===== src/rtl/serial_frame_rx_pkg.sv =====
// Shared line-level constants and receiver state encoding; also used by the
// matching serializer so both ends agree on idle and start levels.
package serial_frame_rx_pkg;

    localparam logic IDLE_LEVEL  = 1'b1;
    localparam logic START_LEVEL = 1'b0;

    localparam logic [1:0] ST_IDLE      = 2'd0;
    localparam logic [1:0] ST_DATA      = 2'd1;
    localparam logic [1:0] ST_STOP      = 2'd2;
    localparam logic [1:0] ST_WAIT_HIGH = 2'd3;

    typedef enum logic [1:0] {
        IDLE      = ST_IDLE,
        DATA      = ST_DATA,
        STOP      = ST_STOP,
        WAIT_HIGH = ST_WAIT_HIGH
    } rx_state_e;

endpackage


===== src/rtl/out_buffer_1deep.sv =====
// Single-entry valid/ready holding register; a load that finds the entry
// occupied and not draining is dropped and flagged as an overrun pulse.
module out_buffer_1deep #(
    parameter int N = 4
) (
    input  logic         clk,
    input  logic         reset,
    input  logic         load,
    input  logic [N-1:0] load_data,
    input  logic         out_ready,
    output logic [N-1:0] out_data,
    output logic         out_valid,
    output logic         overrun
);

    logic [N-1:0] data_q, data_d;
    logic         valid_q, valid_d;
    logic         overrun_q, overrun_d;
    logic         can_load;

    always_comb begin
        data_d    = data_q;
        valid_d   = valid_q;
        overrun_d = 1'b0;
        // The entry is reusable if empty or being consumed on this very edge.
        can_load  = !valid_q || out_ready;

        if (valid_q && out_ready) begin
            valid_d = 1'b0;
        end
        if (load) begin
            if (can_load) begin
                data_d  = load_data;
                valid_d = 1'b1;
            end else begin
                overrun_d = 1'b1;
            end
        end
    end

    always_ff @(posedge clk or posedge reset) begin
        if (reset) begin
            data_q    <= '0;
            valid_q   <= 1'b0;
            overrun_q <= 1'b0;
        end else begin
            data_q    <= data_d;
            valid_q   <= valid_d;
            overrun_q <= overrun_d;
        end
    end

    assign out_data  = data_q;
    assign out_valid = valid_q;
    assign overrun   = overrun_q;

endmodule


===== src/rtl/serial_frame_rx.sv =====
// LSB-first serial frame receiver: start bit, N data bits, stop bit, with the
// assembled word presented on a one-deep valid/ready buffer.
module serial_frame_rx
    import serial_frame_rx_pkg::*;
#(
    parameter int N     = 4,
    parameter int CNT_W = $clog2(N)
) (
    input  logic         clk,
    input  logic         reset,
    input  logic         serial_in,
    input  logic         bit_en,
    output logic [N-1:0] out_data,
    output logic         out_valid,
    input  logic         out_ready,
    output logic         frame_err,
    output logic         overrun,
    output logic         busy
);

    rx_state_e          state_q, state_d;
    logic [CNT_W-1:0]   cnt_q, cnt_d;
    logic [N-1:0]       sreg_q, sreg_d;
    logic               frame_err_q, frame_err_d;
    logic               busy_q;
    logic               load;

    always_comb begin
        state_d     = state_q;
        cnt_d       = cnt_q;
        sreg_d      = sreg_q;
        frame_err_d = 1'b0;
        load        = 1'b0;

        if (bit_en) begin
            unique case (state_q)
                IDLE: begin
                    if (serial_in == START_LEVEL) begin
                        state_d = DATA;
                        cnt_d   = '0;
                    end
                end
                DATA: begin
                    sreg_d = {serial_in, sreg_q[N-1:1]};
                    if (cnt_q == CNT_W'(N - 1)) begin
                        state_d = STOP;
                        cnt_d   = '0;
                    end else begin
                        cnt_d = cnt_q + 1'b1;
                    end
                end
                STOP: begin
                    if (serial_in == IDLE_LEVEL) begin
                        load    = 1'b1;
                        state_d = IDLE;
                    end else begin
                        frame_err_d = 1'b1;
                        state_d     = WAIT_HIGH;
                    end
                end
                WAIT_HIGH: begin
                    // A stuck-low line must not be mistaken for fresh start bits.
                    if (serial_in == IDLE_LEVEL) begin
                        state_d = IDLE;
                    end
                end
                default: state_d = IDLE;
            endcase
        end
    end

    always_ff @(posedge clk or posedge reset) begin
        if (reset) begin
            state_q     <= IDLE;
            cnt_q       <= '0;
            sreg_q      <= '0;
            frame_err_q <= 1'b0;
            busy_q      <= 1'b0;
        end else begin
            state_q     <= state_d;
            cnt_q       <= cnt_d;
            sreg_q      <= sreg_d;
            frame_err_q <= frame_err_d;
            busy_q      <= (state_d != IDLE);
        end
    end

    out_buffer_1deep #(
        .N(N)
    ) u_out_buffer (
        .clk       (clk),
        .reset     (reset),
        .load      (load),
        .load_data (sreg_q),
        .out_ready (out_ready),
        .out_data  (out_data),
        .out_valid (out_valid),
        .overrun   (overrun)
    );

    assign frame_err = frame_err_q;
    assign busy      = busy_q;

endmodule


===== config.mk =====
export PLATFORM = ihp-sg13g2
export DESIGN_NAME = serial_frame_rx
export DESIGN_NICKNAME = d
export VERILOG_FILES = /design/src/rtl/serial_frame_rx_pkg.sv /design/src/rtl/out_buffer_1deep.sv /design/src/rtl/serial_frame_rx.sv
export SDC_FILE = /design/constraint.sdc
export NUM_CORES = 1
export LEC_CHECK = 0
export BUFFER_PORTS_ARGS = -buffer_cell sg13g2_buf_2
export CORE_MARGIN = 20
export CORE_UTILIZATION = 30
export DETAILED_ROUTE_END_ITERATION = 10
export RECOVER_POWER = 100
export SYNTH_ARGS = -nofsm -noshare
export SYNTH_HDL_FRONTEND = slang
export SYNTH_HIERARCHICAL = 1
export SYNTH_SLANG_ARGS = --single-unit

===== constraint.sdc =====
create_clock -name clk -period 2.39 [get_ports clk]
set_input_delay 0.239 -clock clk [delete_from_list [all_inputs] [get_ports clk]]
set_output_delay 0.239 -clock clk [all_outputs]
set_load 0.02 [all_outputs]

# Yosys cells after proc, flatten, opt, wreduce, memory -nomap -nowiden
# Cells that the tools add are included.
# totals
ff_bits	16
input_bits	5
out_inout_bits	8
word_cells	43
# op_classes
addsub	1
n_eq_ne	5
muxes	20
n_reduce_logical	9
# op_table
cell	count
$mux W2	7
$mux W1	11
$pmux W2 S4	1
$eq A2 B2 Y1 const B	3
$pmux W2 S2	1
$reduce_and A2 Y1	2
$reduce_bool A2 Y1	2
$reduce_and A3 Y1	1
$add A2 B1 Y2 const B	1
$eq A2 B1 Y1 const B	1
$logic_not A2 Y1	1
$ne A2 B2 Y1 const B	1
$logic_and A1 B1 Y1	1
$logic_not A1 Y1	1
$logic_or A1 B1 Y1	1

# Logic depth before layout (Yosys ltp)
# Gate-level depths: netlist of run 1.
# depth
depth_word	5
ltp_mapped	4

# By module
# Netlist of run 1, hierarchy kept.
# modules_own_cells
module	instances	cells_each	area_per_inst_um2	seq_area_each_um2
serial_frame_rx	1	42	816.4	489.9
out_buffer_1deep	1	16	417.3	293.9

# Worst setup path after synthesis of run 1
# OpenSTA, ideal clock, no wires.
# synth_path
path_kind	flip-flop to flip-flop
from	register state_q[0]
to	register u_out_buffer.data_q[0] (netlist: u_out_buffer/out_data[0])
setup_ps	119
arrival_time_ps	667
path_slack_ps	1604
stages_incl_launch_ff	5
path_buffers	0
synth_period_minus_slack_ps	786
path_cell_list	dfrbpq_1 > nand2b_1 > nor2_1 > nand2_2 > mux2_1
# synth_between
elab_chain_len	4
# synth_lines
element	line	rtl
from (decl)	serial_frame_rx.sv:21	rx_state_e state_q, state_d;
from (signal assigned)	serial_frame_rx.sv:80	state_q <= state_d;
$eq A2 B2 Y1	serial_frame_rx.sv:36	unique case (state_q)
$mux W1	serial_frame_rx.sv:36	
$mux W1	serial_frame_rx.sv:35	if (bit_en) begin
via load	serial_frame_rx.sv:26	logic load;
$reduce_and A2 Y1 (no source line)	--	
to (signal assigned)	out_buffer_1deep.sv:47	data_q <= data_d;
to (decl)	out_buffer_1deep.sv:16	logic [N-1:0] data_q, data_d;
# The timed path passes the listed nets, and every way through them passes these cells.
# A chain may end at the register's enable or synchronous reset.

# Worst setup path after layout of run 1
# Ends and elaborated chain as after synthesis.

==> results by group, run 1 <==
Synthesis
  • Syn. warnings: 4
  • Ranking of synthesized cells by area: dfrbpq_1, mux2_1, o21ai_1, inv_1, a21oi_1
  • Synth Register Bits: 16
  • Post-synthesis sequential area ratio: 0.635
  • Net count after synthesis: 63
  • Avg Inst Size Synth: 21.3 µm²
  • Mapped cell area: 1230 µm²
  • Yosys top cell by area: dfrbpq_1
  • Post-synth top area share: 0.635
  • Yosys cell types: 16
  • Synth Instances: 58

Setup path
  • Critical path required time: 2450 ps
  • Worst flop-to-flop path endpoint: u_out_buffer/out_data[0]
  • Arrival @ worst endpoint: 1010 ps
  • R2r worst-path depth: 4
  • CP max FO: 7
  • Slowest-stage cell, CP: dfrbpq_1
  • Buffers and inverters on the worst path: 0
  • Worst setup EP type: flip-flop
  • Top delay family on crit path: simple AND/OR/NAND/NOR gates
  • Crit path cell chain: nand2b_1 > nor2_1 > nand2_1 > mux2_1
  • Setup crit start kind: flip-flop
  • WS Path Type: reg -> reg
  • FF-to-FF Start: state_q[0]
  • Crit-path max cell delay: 240 ps
  • Setup slack, reg-to-reg: 1440 ps

Clocking
  • Worst-path clk slew: 50 ps
  • Root Buffer: buf_2
  • Hold-fix buffers, CTS: 0
  • Worst-Skew Late Latency: 180 ps
  • Clk buf depth: 2
  • Clock Sinks: 16
  • CTS tree: done
  • H-tree levels: 2
  • Total CTS buffers: 5
  • Post-CTS Setup Inserts: 0
  • Post-CTS Resized: 0

Worst hold path
  • Worst hold path class: in -> reg
  • Hold Path Origin: serial_in
  • WHS Endpoint: frame_err
  • Hold Crit Depth: 2

Placed design
  • Pre-CTS WS: 1450 ps
  • Post-DP HPWL: 1360 µm
  • Port buffer count: 12
  • RD Place Congestion: 0.488
  • Placed cells: 71
  • Dpl cell area: 1350 µm²

Layout
  • Most common cell after layout, fill and taps aside: dfrbpq_1
  • Antenna cell count: 0
  • Utilization after layout: 0.354
  • Most frequent cells in the layout: dfrbpq_1, buf_1, mux2_1
  • Share of layout cells above drive strength 1: 0.118
  • Finished Layout Cells: 76
  • Final nets: 83
  • Fin area: 1370 µm²
  • Area Overhead vs Synth: 10.9%

Routing
  • Post-route ant nets: 0
  • Total number of vias: 444
  • Length of routed Metal4 wiring: 0 µm
  • 1st-pass router iterations: 4
  • Vias/cell: 5.84
  • Initial drt markers: 24
  • WL/cell: 22.6 µm
  • Post-route DRC: 0
  • Final WL: 1720 µm
  • Wl on Metal2: 854 µm
  • Metal3 Routed Length: 864 µm

Floorplanning
  • I/O pins: 13
  • Die W: 104 µm
  • Die Footprint: 10,800 µm²
  • Die height: 104 µm
  • Row cnt: 16
  • Well Taps: 0
  • Total core area: 3860 µm²
  • Initial cell density of the core: 0.320

Timing
  • F_max: 1060 MHz
  • Worst slew pin tran: 215 ps
  • Slew Limit Fails: 0
  • Post-route setup TNS: 0 ps
  • Max-fanout violation count: 0
  • Final worst-path cycle share: 0.396
  • Final setup viols: 0
  • RSZ-0062 raised after global routing: no
  • Min Tclk post-route: 947 ps
  • Worst Setup Slack, final: 1440 ps
  • Clk_skew: 4.32 ps
  • Relative slew slack: 0.914
  • Worst hold slack: 220 ps
  • Final Hold Fails: 0

GRT
  • GR Overflow Total: 0
  • First-pass GRT wire length: 2890 µm
  • Initial antenna violation count: 0
  • Vias in the first global route: 481
  • GRT Overall Usage: 0.0256
  • Largest net degree at the start of global routing: 8

Power
  • Leakage: 162 nW
  • Worst vdd ir: 1620 µV
  • PD cells: 610 nW/µm²
  • Overall power: 0.835 mW

Run status
  • Status: completed

Run
  • Max-capacitance violation count: 0
## cell usage after synthesis
library cell and number:
dfrbpq_1 16, mux2_1 9, inv_1 8, o21ai_1 6, a21oi_1 3, nand2_1 3, nand2_2 2, nand2b_1 2
nor2_1 2, a21o_1 1, a22oi_1 1, and3_1 1, nand2b_2 1, nand3b_1 1, nor2b_2 1, nor3_1 1
## final cells by class
type / count / area, µm²
Multi-Input combinational cell: 34 / 396
Sequential cell: 16 / 784
Inverter: 8 / 43.5
Clock buffer: 5 / 45.4
Timing Repair Buffer: 13 / 99.8
Fill cell: 248 / 2490
## worst reg2reg max path: stages, from the launching register on
cell      delay, ps
dfrbpq_1        240
nand2b_1        150
nor2_1          110
nand2_1         160
mux2_1          170
## registers in the layout (all words and copies together), names as in the netlist
name,cells
sreg_q,4
u_out_buffer/out_data,4
cnt_q,2
state_q,2
busy,1
frame_err,1
u_out_buffer/out_valid,1
u_out_buffer/overrun,1
## metal layers
metal / global-route usage / up-vias / part of all wire
Metal1: - / 243 / -
Metal2: 0.0610 / 201 / 0.50
Metal3: 0.0434 / 0 / 0.50
Metal4: 0 / 0 / 0
Metal5: 0 / - / 0
## kinds of logic after synthesis
kind of cell,after synthesis,share of synthesized area
AND/OR/NAND/NOR,14,0.112
AO/OA/AOI/OAI,11,0.0853
buffers and inverters,8,0.0353
flip-flops,16,0.635
multiplexers,9,0.132
## power breakdown
group | total (mW) | switching [mW] | internal (mW)
logic | 0.177 | 0.0846 | 0.0921
clock network | 0.0953 | 0.0539 | 0.0413
registers | 0.563 | 0.0534 | 0.510
total | 0.835 | 0.192 | 0.643
## worst max path at each step
stage                     from                  endpoint  slack [ps]  cells after the start
global placement     serial_in  u_out_buffer/out_data[0]        1470                      5
detailed placement   serial_in  u_out_buffer/out_data[0]        1450                      5
global route        state_q[0]  u_out_buffer/out_data[3]        1340                      4
floorplan           state_q[0]  u_out_buffer/out_data[0]        1600                      4
finish              state_q[0]  u_out_buffer/out_data[0]        1440                      4
CTS                 state_q[0]  u_out_buffer/out_data[0]        1470                      4
Note: power is estimated with default switching activity, not from simulation.
==> run 2, diff against run 1 <==
Clock period 2.39 ns to 0.9 ns, I/O delays scaled along.
==> results by group, run 2 (synthesis results as in run 1) <==
Run
  • Max-capacitance violation count: 0

Layout
  • Most frequent cells in the layout: dfrbpq_1, buf_1, mux2_1
  • Area Overhead vs Synth: 12.5%
  • Final nets: 84
  • Most common cell after layout, fill and taps aside: dfrbpq_1
  • Filler cells: 242
  • Finished Layout Cells: 77
  • Utilization after layout: 0.359
  • Share of layout cells above drive strength 1: 0.169
  • Antenna cell count: 0

Routing
  • 1st-pass router iterations: 2
  • Total number of vias: 434
  • Post-route DRC: 0
  • Vias/cell: 5.64
  • Post-route ant nets: 0
  • Final WL: 1690 µm
  • WL/cell: 21.9 µm
  • Initial drt markers: 15

Timing
  • F_max: 1260 MHz
  • Final setup viols: 0
  • Clk_skew: 7.07 ps
  • Max-fanout violation count: 0
  • Relative slew slack: 0.936
  • RSZ-0062 raised after global routing: no
  • Final worst-path cycle share: 0.879
  • Min Tclk post-route: 791 ps
  • Final Hold Fails: 0
  • Worst slew pin tran: 160 ps
  • Post-route setup TNS: 0 ps
  • Slew Limit Fails: 0

GRT
  • GR Overflow Total: 0
  • First-pass GRT wire length: 2830 µm
  • GRT Overall Usage: 0.0252
  • Largest net degree at the start of global routing: 7
  • Vias in the first global route: 453
  • Initial antenna violation count: 0

Setup path
  • CP max FO: 4
  • WS Path Type: reg -> reg
  • Worst setup path end: u_out_buffer/out_data[0]
  • Arrival @ worst endpoint: 850 ps
  • Critical path startpoint: state_q[0]
  • Setup slack, reg-to-reg: 110 ps
  • Worst setup EP type: flip-flop
  • FF-to-FF Start: state_q[0]
  • Setup crit start kind: flip-flop
  • Critical path required time: 960 ps
  • Worst flop-to-flop path endpoint: u_out_buffer/out_data[0]
  • R2r worst-path depth: 4

Worst hold path
  • Worst hold path class: in -> reg

Placed design
  • Placed cells: 72
  • RD Place Congestion: 0.487
  • Post-DP HPWL: 1360 µm
  • Port buffer count: 12

Clocking
  • Clk buf depth: 2
  • CTS tree: done
  • H-tree levels: 2
  • Root Buffer: buf_2
  • Clock Sinks: 16
  • Worst-path clk slew: 50 ps
  • Total CTS buffers: 5
  • Worst-Skew Late Latency: 180 ps

Run status
  • Status: completed

Floorplanning
  • Row cnt: 16
  • Total core area: 3860 µm²
  • Die height: 104 µm
  • Initial cell density of the core: 0.320
  • Die W: 104 µm
  • Well Taps: 0
  • Die Footprint: 10,800 µm²
  • I/O pins: 13

Power
  • Worst vdd ir: 8130 µV
  • PD cells: 1600 nW/µm²
  • Overall power: 2.22 mW
  • Leakage: 161 nW
## run 2: cell count changes in the layout (fill, tap and decap cells not counted)
cell,previous run,this run
nand2_1,5,3
nand2_2,0,2
buf_1,10,11
dfrbpq_1,16,15
dfrbpq_2,0,1
nor2b_1,1,0
nor2b_2,0,1
## run 2: worst min-delay path by stage
stage                endpoint  startpoint  slack [ps]  depth (start not counted)
floorplan           frame_err   serial_in         150                          1
global placement    frame_err   serial_in         260                          2
detailed placement  frame_err   serial_in         270                          2
CTS                 frame_err   serial_in          80                          2
global route        frame_err   serial_in          90                          2
finish              frame_err   serial_in          90                          2
## run 2: metal layers
layer	vias up	track usage	wire [µm]
Metal5	-	0	0
Metal4	0	0	0
Metal3	0	0.0431	862
Metal1	244	-	-
Metal2	190	0.0597	824
## run 2: what timing repair did
action / CTS / global route
hold buffers: 0 / 0
gates resized for setup: 0 / 1
endpoints found under the setup margin: 0 / 1
setup buffers: 0 / 0
## run 2: where the power goes
| group | switching [mW] | total (mW) | internal, mW |
|---|---|---|---|
| clock | 0.142 | 0.252 | 0.110 |
| sequential | 0.118 | 1.47 | 1.36 |
| combinational | 0.241 | 0.495 | 0.255 |
| total | 0.501 | 2.22 | 1.72 |
## run 2: worst max-delay path, cell delays in order (launching register included)
cell and delay, ps:
dfrbpq_1 180, nand2b_1 110, nor2_1 120, nand2_2 110, mux2_1 150
## run 2: through the flow
step	hold WS [ps]	worst slack [ps]	instance area [µm²]
finish	85.4	109	1390
global route	86.1	53.6	1390
CTS	80.0	66.0	1410
detailed placement	269	89.6	1360
global placement	261	94.5	1360
floorplan	149	114	1230
## run 2: cell type report
class                      instances  area, µm²  share of cell area
clock buffer                       5       45.4              0.0327
sequential                        16        786               0.566
multi-input combinational         34        406               0.293
timing repair buffer              14        107              0.0771
inverter                           8       43.5              0.0314
==> run 3, diff against run 2 <==
Clock period 0.9 ns to 0.8 ns, I/O delays scaled along.
==> results by group, run 3 (synthesis results as in run 1) <==
Clocking
  • Post-CTS Setup Inserts: 0
  • Root Buffer: buf_2
  • H-tree levels: 2
  • Clock Sinks: 16
  • CTS tree: done
  • Hold-fix buffers, CTS: 0
  • Worst-path clk slew: 50 ps
  • Total CTS buffers: 5
  • Worst-Skew Late Latency: 180 ps
  • Clk buf depth: 2

Power
  • Worst vdd ir: 9900 µV
  • Combinational group share of total power: 0.237
  • Leakage: 158 nW
  • Total net switching power: 0.589 mW
  • Net Sw Frac: 0.231
  • Clock Power Share: 0.114
  • Pint: 1.96 mW
  • PD cells: 1790 nW/µm²
  • Overall power: 2.55 mW
  • Flop pwr share: 0.649

Timing
  • F_max: 1340 MHz
  • Relative slew slack: 0.918
  • Worst Setup Slack, final: 54.9 ps
  • Worst slew pin tran: 207 ps
  • Final Hold Fails: 0
  • Min Tclk post-route: 745 ps
  • Final setup viols: 0
  • Max-fanout violation count: 0
  • Clk_skew: 5.61 ps
  • Final worst-path cycle share: 0.931
  • Worst hold slack: 88.5 ps
  • Post-route setup TNS: 0 ps
  • RSZ-0062 raised after global routing: no
  • Slew Limit Fails: 0

Worst hold path
  • Hold Crit Depth: 2
  • Worst hold path class: in -> reg
  • WHS Endpoint: busy
  • Hold Path Origin: bit_en

Routing
  • Initial drt markers: 15
  • Wl on Metal2: 902 µm
  • Vias/cell: 5.64
  • Post-route ant nets: 0
  • WL/cell: 22.5 µm
  • Final WL: 1800 µm
  • 1st-pass router iterations: 3
  • Post-route DRC: 0
  • Length of routed Metal4 wiring: 0 µm
  • Total number of vias: 451
  • Metal3 Routed Length: 901 µm

Setup path
  • Setup slack, reg-to-reg: 50 ps
  • Setup crit start kind: flip-flop
  • Worst flop-to-flop path endpoint: u_out_buffer/out_data[3]
  • CP max FO: 4
  • Critical path required time: 860 ps
  • FF-to-FF Start: state_q[1]
  • R2r worst-path depth: 4
  • Worst setup EP type: flip-flop
  • Arrival @ worst endpoint: 800 ps
  • WS Path Type: reg -> reg

Layout
  • Final nets: 87
  • Area Overhead vs Synth: 15.3%
  • Most frequent cells in the layout: dfrbpq_1, buf_1, mux2_1, buf_2, inv_1
  • Utilization after layout: 0.368
  • Antenna cell count: 0
  • Most common cell after layout, fill and taps aside: dfrbpq_1
  • Share of layout cells above drive strength 1: 0.200
  • Fin area: 1420 µm²
  • Finished Layout Cells: 80

GRT
  • Largest net degree at the start of global routing: 9
  • Initial antenna violation count: 0
  • GRT Overall Usage: 0.0256
  • First-pass GRT wire length: 2890 µm
  • Vias in the first global route: 495
  • GR Overflow Total: 0

Placed design
  • Post-DP HPWL: 1430 µm
  • Dpl cell area: 1380 µm²
  • RD Place Congestion: 0.489
  • Pre-CTS WS: 39.1 ps
  • Placed cells: 75
  • Port buffer count: 12

Run
  • Max-capacitance violation count: 0

Run status
  • Status: completed

Floorplanning
  • I/O pins: 13
  • Initial cell density of the core: 0.320
  • Well Taps: 0
  • Total core area: 3860 µm²
  • Die height: 104 µm
  • Die Footprint: 10,800 µm²
  • Row cnt: 16
  • Die W: 104 µm
[run 3: cell count changes in the layout (fill, tap and decap cells not counted), sizes merged]
cell | previous run | this run
buf | 19 | 22
[run 3: layout make-up]
class,instances,area (µm²)
flip-flops and latches,16,784
inverters,8,43.5
multi-input cells,34,419
repair buffers,17,131
clock buffers,5,45.4
fillers,251,2440
[run 3: repair_timing]
item	4_1_cts	5_1_grt
setup endpoints to repair	0	9
resized for setup	0	4
hold endpoints to repair	0	0
[run 3: critical path, cell delays in order (launching register included)]
cell and delay, ps:
dfrbpq_1 230, nand2_2 70, nor2_2 80, nand2_2 100
mux2_1 150
[run 3: worst max path at each step]
| stage | from | end | slack (ps) |
|---|---|---|---|
| 3_5_place_dp | state_q[0] | sreg_q[3] | 40 |
| 2_1_floorplan | state_q[0] | u_out_buffer/out_data[0] | 10 |
| 3_3_place_gp | state_q[0] | u_out_buffer/out_data[2] | 40 |
| 5_1_grt | state_q[1] | u_out_buffer/out_data[2] | 6 |
| 6_report | state_q[1] | u_out_buffer/out_data[3] | 50 |
| 4_1_cts | state_q[1] | u_out_buffer/out_data[3] | 20 |
[run 3: per-layer routing]
layer   vias up  share of wire  global-route usage
Metal1      252              -                   -
Metal2      199           0.50              0.0583
Metal3        0           0.50              0.0454
Metal4        0              0                   0
Metal5        -              0                   0
[run 3: power by group through the flow]
stage | logic [mW] | clock network, mW | registers [mW]
2_1_floorplan | 0.338 | 0 | 1.73
3_3_place_gp | 0.605 | 0 | 1.67
3_5_place_dp | 0.612 | 0 | 1.68
4_1_cts | 0.614 | 0.305 | 1.66
5_1_grt | 0.663 | 0.331 | 1.68
6_report | 0.603 | 0.290 | 1.65
